### config.mk
export PLATFORM = asap7
export DESIGN_NAME = ama_error_monitor
export DESIGN_NICKNAME = d
export VERILOG_FILES = /design/src/rtl/ama_error_monitor.sv
export SDC_FILE = /design/constraint.sdc
export NUM_CORES = 1
export LEC_CHECK = 0
export ABC_AREA = 1
export BUFFER_PORTS_ARGS = -buffer_cell BUFx3_ASAP7_75t_R
export CAP_MARGIN = 20
export CORE_MARGIN = 3
export CORE_UTILIZATION = 25
export CORNER = BC
export DETAILED_ROUTE_END_ITERATION = 10
export GPL_TIMING_DRIVEN = 0
export PLACE_DENSITY_LB_ADDON = 0.1
export SYNTH_ARGS = -nofsm -noshare
export SYNTH_HDL_FRONTEND = slang
export SYNTH_SLANG_ARGS = --single-unit
### constraint.sdc
# times in ps, capacitances in fF
create_clock -name clk -period 285 [get_ports clk]
set_input_delay 14.25 -clock clk [delete_from_list [all_inputs] [get_ports clk]]
set_output_delay 14.25 -clock clk [all_outputs]
set_load 2 [all_outputs]
### src/rtl/ama_error_monitor.sv
// ama_error_monitor
// Measures the accuracy of an approximate adder over a run of exactly
// 2^CNT_W samples. Each accepted sample carries the adder operands and the
// approximate adder's {Cout, SUM}. A two-stage pipeline first forms the exact
// sum, then the error distance |exact - approx|. The run statistics are
// sample count, error count, maximum error distance and summed error distance.
module ama_error_monitor #(
    parameter int WIDTH = 24,
    parameter int CNT_W = 10
) (
    input  logic                   clk,
    input  logic                   rst,
    input  logic                   start,
    input  logic                   in_valid,
    output logic                   in_ready,
    input  logic [WIDTH-1:0]       a,
    input  logic [WIDTH-1:0]       b,
    input  logic                   cin,
    input  logic [WIDTH-1:0]       appr_sum,
    input  logic                   appr_cout,
    output logic                   busy,
    output logic                   done,
    output logic [CNT_W:0]         sample_count,
    output logic [CNT_W:0]         err_count,
    output logic [WIDTH:0]         max_ed,
    output logic [WIDTH+CNT_W:0]   sum_ed
);

    typedef enum logic [1:0] {
        IDLE  = 2'd0,
        RUN   = 2'd1,
        DRAIN = 2'd2,
        DONE  = 2'd3
    } state_t;

    // Count value held just before the final accept of a run (2^CNT_W - 1).
    localparam logic [CNT_W:0] LAST_COUNT = {1'b0, {CNT_W{1'b1}}};
    localparam logic [CNT_W:0] ONE_COUNT  = {{CNT_W{1'b0}}, 1'b1};

    state_t               state;

    logic                 run_start;
    logic                 accept;
    logic                 last_accept;

    logic [WIDTH:0]       exact_sum;
    logic [WIDTH:0]       ed_next;

    logic                 s1_valid;
    logic [WIDTH:0]       s1_exact;
    logic [WIDTH:0]       s1_approx;

    logic                 s2_valid;
    logic [WIDTH:0]       s2_ed;

    // A start is only meaningful while idle or after a completed run.
    assign run_start   = start && ((state == IDLE) || (state == DONE));
    assign accept      = in_valid && in_ready;
    assign last_accept = accept && (sample_count == LAST_COUNT);

    // Exact reference sum, zero-extended so the carry-out lands in the top bit.
    assign exact_sum = {1'b0, a} + {1'b0, b} + {{WIDTH{1'b0}}, cin};

    // Unsigned distance between exact and approximate results.
    assign ed_next = (s1_exact >= s1_approx) ? (s1_exact - s1_approx)
                                             : (s1_approx - s1_exact);

    // Run control FSM; the handshake and status flags are registered with the state.
    always_ff @(posedge clk or posedge rst) begin
        if (rst) begin
            state    <= IDLE;
            in_ready <= 1'b0;
            busy     <= 1'b0;
            done     <= 1'b0;
        end else begin
            case (state)
                IDLE, DONE: begin
                    if (start) begin
                        state    <= RUN;
                        in_ready <= 1'b1;
                        busy     <= 1'b1;
                        done     <= 1'b0;
                    end
                end
                RUN: begin
                    if (last_accept) begin
                        state    <= DRAIN;
                        in_ready <= 1'b0;
                    end
                end
                DRAIN: begin
                    // Once stage 1 is empty the last sample sits in stage 2 and
                    // retires into the statistics on this same edge.
                    if (!s1_valid) begin
                        state <= DONE;
                        busy  <= 1'b0;
                        done  <= 1'b1;
                    end
                end
                default: begin
                    state    <= IDLE;
                    in_ready <= 1'b0;
                    busy     <= 1'b0;
                    done     <= 1'b0;
                end
            endcase
        end
    end

    // Samples accepted in the current run, counted on the accepting edge.
    always_ff @(posedge clk or posedge rst) begin
        if (rst) begin
            sample_count <= '0;
        end else if (run_start) begin
            sample_count <= '0;
        end else if (accept) begin
            sample_count <= sample_count + ONE_COUNT;
        end
    end

    // Stage 1 captures the exact sum and the approximate result of an accepted sample.
    always_ff @(posedge clk or posedge rst) begin
        if (rst) begin
            s1_valid  <= 1'b0;
            s1_exact  <= '0;
            s1_approx <= '0;
        end else begin
            s1_valid <= accept && !run_start;
            if (accept) begin
                s1_exact  <= exact_sum;
                s1_approx <= {appr_cout, appr_sum};
            end
        end
    end

    // Stage 2 holds the error distance of the sample that was in stage 1.
    always_ff @(posedge clk or posedge rst) begin
        if (rst) begin
            s2_valid <= 1'b0;
            s2_ed    <= '0;
        end else if (run_start) begin
            s2_valid <= 1'b0;
        end else begin
            s2_valid <= s1_valid;
            if (s1_valid) begin
                s2_ed <= ed_next;
            end
        end
    end

    // Statistics accumulate each error distance leaving stage 2; sum_ed is wide enough never to overflow.
    always_ff @(posedge clk or posedge rst) begin
        if (rst) begin
            err_count <= '0;
            max_ed    <= '0;
            sum_ed    <= '0;
        end else if (run_start) begin
            err_count <= '0;
            max_ed    <= '0;
            sum_ed    <= '0;
        end else if (s2_valid) begin
            sum_ed <= sum_ed + {{CNT_W{1'b0}}, s2_ed};
            if (s2_ed > max_ed) begin
                max_ed <= s2_ed;
            end
            if (s2_ed != '0) begin
                err_count <= err_count + ONE_COUNT;
            end
        end
    end

endmodule
==> results of run 1 <==
registers in the layout (all words and copies together) (netlist names):
signal / count
sum_ed: 35
max_ed: 25
s1_approx: 25
s1_exact: 25
s2_ed: 25
err_count: 11
sample_count: 11
state: 2
busy: 1
done: 1
in_ready: 1
s1_valid: 1
s2_valid: 1
power breakdown:
group	switching, mW	internal [mW]	leakage, nW
registers	0.259	1.07	18.3
clock network	0.476	0.606	6.83
logic	2.95	2.15	154
stage by stage:
stage               hold WS (ps)  setup WS [ps]  power, mW
floorplan                   17.2           10.9       5.27
global placement            28.4          -46.6       6.16
detailed placement          23.8          -45.4       6.17
CTS                        0.125          -2.96       7.49
global route                3.41          -13.6       7.83
finish                      3.00          -5.43       7.51
metal layers:
layer / global-route usage / vias to the layer above / share of wire
M7: 0 / - / 0
M6: 0 / 0 / 0
M5: 0.0159 / 0 / 0.029
M4: 0.0197 / 148 / 0.060
M3: 0.143 / 676 / 0.50
M2: 0.151 / 11600 / 0.41
M1: - / 7918 / -
synth_stat cells:
cell	count	area, um^2
OR5x1	5	0.583
AO21x1	158	13.8
BUFx6f	7	1.02
OAI22x1	4	0.583
AO32x1	4	0.467
INVx1	321	14.0
AOI21x1	193	22.5
AOI211x1	4	0.700
AND2x2	105	9.19
OR4x1	3	0.306
AO22x1	16	2.10
NOR3x2	1	0.292
OA21x2	32	3.27
OA211x2	1	0.117
MAJx2	15	1.97
OR2x2	4	0.350
AND4x1	8	0.816
AND5x1	3	0.350
DFFASRHQNx1	164	62.2
BUFx2	43	3.13
FAx1	3	0.612
NOR3x1	8	1.28
BUFx3	15	1.31
NAND3x1	33	5.29
AOI221x1	2	0.408
BUFx4	1	0.102
NOR2x1	224	19.6
AO221x1	1	0.146
OR3x1	2	0.175
XOR2x2	87	14.0
TIEHIx1	1	0.0437
NAND2x1	354	31.0
NAND2x2	3	0.437
XNOR2x2	53	8.50
AND3x1	53	4.64
NOR2x2	5	0.729
AOI22x1	6	0.875
OAI21x1	202	23.6
worst max-delay path by stage:
stage,from,endpoint,slack [ps]
final,s1_exact[8],s2_ed[3],-5
after global placement,s1_exact[9],s2_ed[23],-47
after global routing,s1_exact[23],s2_ed[3],-14
after CTS,s1_approx[12],s2_ed[3],-3
after floorplan,s1_exact[9],s2_ed[20],11
after detailed placement,s1_exact[9],s2_ed[23],-45
worst register-to-register path, stage delays in order, from the launching register on:
cell         delay [ps]
DFFASRHQNx1          43
BUFx6f               18
XOR2x2               32
NOR2x2               12
NAND2x2              16
BUFx6f               16
NOR3x2               10
OAI21x1              27
NAND2x2              26
BUFx6f               23
NAND2x2              12
AOI21x1              11
OAI21x1              16
NAND2x1               9
what timing repair did:
item,in CTS,in global routing
hold endpoints to repair,159,0
resized for setup,44,28
pin swaps,34,34
cloned,8,0
endpoints found under the setup margin,48,47
hold buffers,166,0
setup buffers,50,33
area by class of cell:
type	count	area, um^2	area share
clock inverters	14	3.02	0.00966
inverters	321	14.3	0.0458
clock buffers	18	5.48	0.0175
plain buffers	66	5.95	0.0190
multi-input cells	1593	170	0.544
well taps	291	8.49	0.0272
repair buffers	421	35.7	0.114
tie cells	164	7.17	0.0230
flip-flops and latches	164	62.2	0.199
logic make-up after synthesis:
family / share of synthesized area
other: 0.000175
buffers and inverters: 0.0783
AND/OR/NAND/NOR: 0.300
adder cells (fa/ha/maj): 0.0103
AO/OA/AOI/OAI: 0.274
XOR/XNOR: 0.0897
flip-flops: 0.248
==> metrics.md, run 1 <==
| Metric | Value |
|---|---|
| Nets | `2829` |
| Clock tree buffer depth | `2` |
| Die area | `1420 um^2` |
| Drt wl/cell | `2.67 um` |
| Post-DP Area | `281 um^2` |
| Buf+Inv Stages, Crit Path | `3` |
| IO Port Bufs | `162` |
| 1st-iter DRT viols | `233` |
| Max-Cap Viols | `0` |
| Syn avg cell area | `0.117 um^2` |
| Lkg Pwr | `179 nW` |
| CP delay by family, top | `simple AND/OR/NAND/NOR gates` |
| Area grow syn2layout | `24.8%` |
| Slowest stage delay, CP | `43 ps` |
| Clock transition at path regs | `12 ps` |
| Setup TNS Final | `-23.8 ps` |
| Top Ports | `163` |
| First-pass GRT wire length | `11700 um` |
| H-Tree Depth | `4` |
| Final Hold Vio Count | `0` |
| Final worst-path cycle share | `1.02` |
| Vias in the first global route | `18800` |
| Root Driver | `BUFx8` |
| Largest net degree at the start of global routing | `55` |
| Hold depth | `5` |
| Reg-to-reg endpoint | `s2_ed[3]` |
| Yosys warning total | `1` |
| Maximum clock rate | `3440 MHz` |
| M4 routed WL | `491 um` |
| Worst hold path class | `in2reg` |
| Final design utilization | `0.316` |
| Remaining global-route overflow | `0` |
| Num CTS Buffers | `17` |
| Vias | `20300` |
| Routed Antenna Nets | `0` |
| Final setup violation count | `9` |
| DPL Wire Length | `6860 um` |
| Critical Path Sink Type | `flop` |
| Sequential share of the synthesized area | `0.248` |
| Slew @ Worst Pin | `142 ps` |
| Worst Hold End | `sample_count[1]` |
| GPL Wtd Cong | `0.587` |
| Synth unique cells | `38` |
| CP cell instances | `BUFx6f > XOR2x2 > NOR2x2 > NAND2x2 > BUFx6f > NOR3x2 > OAI21x1 > NAND2x2 > BUFx6f > NAND2x2 > AOI21x1 > OAI21x1 > NAND2x1` |
| Fin area | `312 um^2` |
| FILL cells | `5093` |
| Setup WS post-layout | `-5.43 ps` |
| TritonRoute pass-1 iters | `6` |
| Commonest non-fill, non-tap cells in the layout | `NAND2x1, INVx1, BUFx3` |
| M2 wire length | `3320 um` |
| Later-pin clock latency in the skew report | `76 ps` |
| Clk sink count | `164` |
| Area of the core | `989 um^2` |
| RSZ-0062 raised after global routing | `yes` |
| Final WL | `8160 um` |
| Critical Path Start Type | `flop` |
| Die X | `37.6 um` |
| Final Critical Period | `290 ps` |
| Hold_sp | `in_valid` |
| DP Cell Count | `2763` |
| Max Clock Skew | `21.7 ps` |
| DR vias/cell | `6.67` |
| Mapped Area | `250 um^2` |
| Ant. Diodes | `0` |
| Worst vdd ir | `0.00669 V` |
| Failing checks | `negative setup slack` |
| Placement row count | `116` |
| Yosys reg bits | `164` |
| Most common cell after layout, fill and taps aside | `NAND2x1` |
| M3 WL | `4120 um` |
| Setup CP Type | `reg2reg` |
| Slew HR | `0.556` |
| Mapped Cells | `2144` |
| Remaining DRCs | `0` |
| Non-filler cells in the finished layout | `3052` |
| Layout cell share with drive strength beyond 1 | `0.313` |
| Worst R2R Setup Slack | `-5 ps` |
| Crit-path max FO | `8` |
| Total number of cells along the worst setup path | `13` |
| Critical Path RT | `336 ps` |
| Worst R2R Start | `s1_exact[8]` |
| Status | `finished with violations` |
| All-layer global routing usage | `0.0683` |
| Final Slew Violations | `0` |
| CTS tree | `done` |
| Effective utilization at floorplan | `0.253` |
| Die height | `37.6 um` |
| Pwr dens | `24000 nW/um^2` |
| FF-to-FF path depth | `13` |
| CP max stage cell | `DFFASRHQNx1` |
| Arr. time, crit path | `342 ps` |
Note: power is estimated with default switching activity, not from simulation.
==> inputs of run 2 (changes only) <==
Settings changed: PLACE_DENSITY_LB_ADDON 0.1 to not set.
==> metrics.md, run 2 (synthesis gave the netlist of run 1 again) <==
| Metric | Value |
|---|---|
| Status | `finished clean` |
| Worst hold path class | `in2async` |
| Largest net degree at the start of global routing | `70` |
| Worst vdd ir | `0.00801 V` |
| Final setup violation count | `0` |
| Die height | `37.6 um` |
| Clock transition at path regs | `15 ps` |
| Lkg Pwr | `177 nW` |
| Ant. Diodes | `0` |
| Grt M2 use | `0.134` |
| Max FFs per register | `35` |
| Max-Cap Viols | `0` |
| Critical Path Start Type | `flop` |
| Later-pin clock latency in the skew report | `73 ps` |
| GPL Wtd Cong | `0.592` |
| Setup CP Type | `reg2reg` |
| Top Ports | `163` |
| Nets | `2870` |
| Clk sink count | `164` |
| Slew HR | `0.476` |
| FILL cells | `4872` |
| First-pass GRT wire length | `10500 um` |
| Pwr dens | `23500 nW/um^2` |
| Clock tree buffer depth | `2` |
| Critical Path Source | `s2_ed[20]` |
| Final WL | `7070 um` |
| Final Critical Period | `281 ps` |
| Die area | `1420 um^2` |
| IO Port Bufs | `162` |
| Placement row count | `116` |
| Critical Path Sink Type | `flop` |
| Worst R2R Setup Slack | `4 ps` |
| Crit path capture | `max_ed[18]` |
| Arr. time, crit path | `334 ps` |
| Commonest non-fill, non-tap cells in the layout | `NAND2x1, INVx1, BUFx2` |
| Most common cell after layout, fill and taps aside | `NAND2x1` |
| Effective utilization at floorplan | `0.253` |
| Max Clock Skew | `16.2 ps` |
| Final design utilization | `0.317` |
| Remaining DRCs | `0` |
| DPL Wire Length | `5920 um` |
| Total power | `7.36 mW` |
| Crit-path max FO | `10` |
| RSZ-0062 raised after global routing | `yes` |
| Root Driver | `BUFx8` |
| Final worst-path cycle share | `0.987` |
| Area grow syn2layout | `25.1%` |
| Remaining global-route overflow | `0` |
| Top reg by flops | `sum_ed` |
| Vias in the first global route | `18400` |
| Vias | `20100` |
| TritonRoute pass-1 iters | `4` |
| Layout cell share with drive strength beyond 1 | `0.317` |
| Grt peak-use layer | `M2` |
| Area of the core | `989 um^2` |
| Critical Path RT | `337 ps` |
| Global routing usage on M4 | `0.0263` |
| Hold WS | `4.82 ps` |
| DR vias/cell | `6.49` |
| Die X | `37.6 um` |
| Worst R2R Start | `s2_ed[20]` |
| Num CTS Buffers | `17` |
| 1st-iter DRT viols | `332` |
| Final Slew Violations | `0` |
| Drt wl/cell | `2.28 um` |
| H-Tree Depth | `4` |
| CTS tree | `done` |
| FF-to-FF path depth | `13` |
| Reg-to-reg endpoint | `max_ed[18]` |
| Maximum clock rate | `3550 MHz` |
| Routed Antenna Nets | `0` |
| All-layer global routing usage | `0.0593` |
| M3 GRT Util | `0.117` |
| Final Hold Vio Count | `0` |
| Slew @ Worst Pin | `168 ps` |
run 2: cell types whose count changed in the layout (fill, tap and decap cells not counted), sizes merged:
cell | before | now
INV | 328 | 327
BUF | 505 | 547
CKINVDC | 7 | 8
NOR2 | 230 | 229
run 2: per-stage QoR:
step,setup TNS (ps),worst slack (ps),std cells,area [um^2]
after floorplan,0,10.9,2307,258
after global placement,-852,-27.4,2760,280
after detailed placement,-906,-28.9,2762,281
after CTS,-1.90,-1.11,3077,312
after global routing,-3.54,-1.98,3093,313
final,0,3.70,3093,313
run 2: how the worst min path moves through the flow:
stage	endpoint	cells past startpoint	slack [ps]
after floorplan	s1_approx[20]	1	17
after global placement	s1_approx[22]	2	29
after detailed placement	s1_approx[22]	2	29
after CTS	s1_exact[3]	6	0.3
after global routing	sum_ed[11]	6	3
final	sum_ed[12]	6	5
run 2: cell type report:
cell class | instances | area (um^2) | share of cell area
Clock inverter | 14 | 3.21 | 0.0102
Inverter | 321 | 14.2 | 0.0453
Tie cell | 164 | 7.17 | 0.0229
Timing Repair Buffer | 463 | 37.3 | 0.119
Clock buffer | 18 | 5.54 | 0.0177
Buffer | 66 | 5.82 | 0.0186
Tap cell | 291 | 8.49 | 0.0271
Multi-Input combinational cell | 1592 | 169 | 0.541
Sequential cell | 164 | 62.2 | 0.198
run 2: repair_timing:
action / 4_1_cts / 5_1_grt
resized for setup: 26 / 8
endpoints found under the hold margin: 144 / 0
pin swaps: 16 / 7
setup buffers: 30 / 16
setup endpoints to repair: 47 / 44
hold buffers: 253 / 0
run 2: layer usage:
layer / up-vias / routed length, um
M1: 8000 / -
M2: 11200 / 2830
M3: 837 / 3370
M4: 96 / 757
M5: 2 / 109
M6: 2 / 0
M7: - / 3
run 2: power by group:
part	leakage (nW)	switching, mW	internal (mW)	total, mW
registers	18.3	0.257	1.07	1.32
clock network	6.92	0.471	0.611	1.08
logic	152	2.85	2.11	4.95
total	177	3.57	3.78	7.36
run 2: critical path: stages (launching register included):
cell and delay [ps]:
DFFASRHQNx1 61, INVx2 20, NOR2x1 14, NOR2x1 13, NAND3x1 21, NOR3x1 25, NAND2x1 14, AOI21x1 11
INVx1 9, AOI21x1 7, BUFx3 22, BUFx6f 21, NAND3x1 13, NAND2x1 8
==> inputs of run 3 (changes only) <==
Settings changed: BUFFER_PORTS_ARGS -buffer_cell BUFx3_ASAP7_75t_R to -buffer_cell BUFx2_ASAP7_75t_R.
==> metrics.md, run 3 (synthesis gave the netlist of run 1 again) <==
| Metric | Value |
|---|---|
| CTS tree | `done` |
| DPL Wire Length | `5910 um` |
| Top reg by flops | `sum_ed` |
| Layout cell share with drive strength beyond 1 | `0.305` |
| 1st-iter DRT viols | `199` |
| Failing checks | `negative setup slack` |
| Clock transition at path regs | `13 ps` |
| Slew @ Worst Pin | `145 ps` |
| Clock tree buffer depth | `2` |
| Final WL | `7050 um` |
| Effective utilization at floorplan | `0.253` |
| Critical Path Start Type | `flop` |
| Pwr dens | `23600 nW/um^2` |
| Final setup violation count | `1` |
| Fin area | `306 um^2` |
| Slew HR | `0.546` |
| Final Slew Violations | `0` |
| IO Port Bufs | `162` |
| Worst hold path class | `in2reg` |
| Remaining DRCs | `0` |
| Critical Path RT | `330 ps` |
| GPL Wtd Cong | `0.589` |
| Later-pin clock latency in the skew report | `75 ps` |
| Reg area | `62.2 um^2` |
| Worst vdd ir | `0.00743 V` |
| Ant. Diodes | `0` |
| Final worst-path cycle share | `1.00` |
| Setup TNS Final | `-0.413 ps` |
| Final Hold Vio Count | `0` |
| TritonRoute pass-1 iters | `4` |
| Commonest non-fill, non-tap cells in the layout | `BUFx2, NAND2x1, INVx1` |
| M4 routed WL | `776 um` |
| Num CTS Buffers | `17` |
| Hold_sp | `a[15]` |
| Vias in the first global route | `18000` |
| Remaining global-route overflow | `0` |
| M3 WL | `3360 um` |
| Die height | `37.6 um` |
| Area of the core | `989 um^2` |
| Lkg Pwr | `171 nW` |
| Area grow syn2layout | `22.3%` |
| Top Ports | `163` |
| Clk sink count | `164` |
| Total power | `7.22 mW` |
| Status | `finished with violations` |
| Most common cell after layout, fill and taps aside | `BUFx2` |
| M2 wire length | `2810 um` |
| Area of the multi-input gates | `169 um^2` |
| Top routing layer used | `M5` |
| Arr. time, crit path | `331 ps` |
| H-Tree Depth | `4` |
| Post-DP Area | `279 um^2` |
| Nets | `2817` |
| Max-Cap Viols | `0` |
| Maximum clock rate | `3500 MHz` |
| Worst R2R Setup Slack | `-0.4 ps` |
| Max Clock Skew | `18.4 ps` |
| Setup WS post-layout | `-0.413 ps` |
| Vias | `19900` |
| Routed Antenna Nets | `0` |
| Worst Hold End | `s1_exact[15]` |
| RSZ-0062 raised after global routing | `yes` |
| FF-to-FF path depth | `12` |
| Die area | `1420 um^2` |
| FILL cells | `4832` |
| Final Critical Period | `285 ps` |
| Crit-path max FO | `8` |
| Root Driver | `BUFx8` |
| First-pass GRT wire length | `10300 um` |
| Placement row count | `116` |
| Reg-to-reg endpoint | `s2_ed[23]` |
| Max FFs per register | `35` |
| Pre-CTS setup slack | `-27.6 ps` |
| Setup CP Type | `reg2reg` |
| Critical Path Sink Type | `flop` |
| All-layer global routing usage | `0.0584` |
| DR vias/cell | `6.55` |
| Hold depth | `5` |
| Worst R2R Start | `s1_exact[23]` |
| Drt wl/cell | `2.32 um` |
| Die X | `37.6 um` |
| Largest net degree at the start of global routing | `65` |
-- run 3: what timing repair did --
item                                    in CTS  in global routing
endpoints found under the hold margin       99                 17
resized for setup                            9                 29
setup buffers                               14                 44
hold buffers                               165                 19
pin swaps                                    5                 20
cloned                                       0                  4
endpoints found under the setup margin      45                 52
-- run 3: per-layer routing --
metal  vias to the layer above  GRT usage
M1                        7893          -
M2                       11000      0.131
M3                         886      0.115
M4                          94     0.0276
M5                           0     0.0102
M6                           0          0
M7                           -          0
-- run 3: power breakdown --
group          internal [mW]  switching [mW]  leakage [nW]
logic                   2.02            2.84           146
clock network          0.584           0.445          6.49
registers               1.07           0.255          18.3
-- run 3: how the worst max path moves through the flow --
stage / from / end / slack, ps / depth (start not counted)
global route: s1_exact[19] / s2_ed[23] / -8 / 13
floorplan: s1_exact[9] / s2_ed[20] / 11 / 13
global placement: s1_exact[9] / s2_ed[23] / -27 / 13
detailed placement: s1_exact[9] / s2_ed[21] / -28 / 13
CTS: s1_exact[13] / s2_ed[21] / -0.6 / 13
finish: s1_exact[23] / s2_ed[23] / -0.4 / 12
-- run 3: per-stage QoR --
step                      utilization  instances  hold slack (ps)
after floorplan                     -       2307             17.2
after global placement          0.281       2760             29.8
final                           0.310       3039            0.932
after CTS                       0.303       2972            0.689
after global routing            0.310       3039          -0.0313
after detailed placement        0.282       2762             29.9
-- run 3: layout make-up --
type,instances,area share
buffer,66,0.0186
inverter,321,0.0465
clock inverter,13,0.00785
tap,291,0.0277
timing repair buffer,410,0.102
sequential,164,0.203
multi-input combinational,1592,0.553
clock buffer,18,0.0176
tie,164,0.0234
-- run 3: critical path, stage by stage (launching register included) --
cell	delay, ps
DFFASRHQNx1	59
XOR2x2	34
NOR2x2	10
NAND2x1	11
NOR2x1	16
BUFx3	16
AOI21x1	12
NAND2x2	26
BUFx6f	22
OAI21x1	11
AOI21x1	10
OAI21x1	9
NAND2x1	12
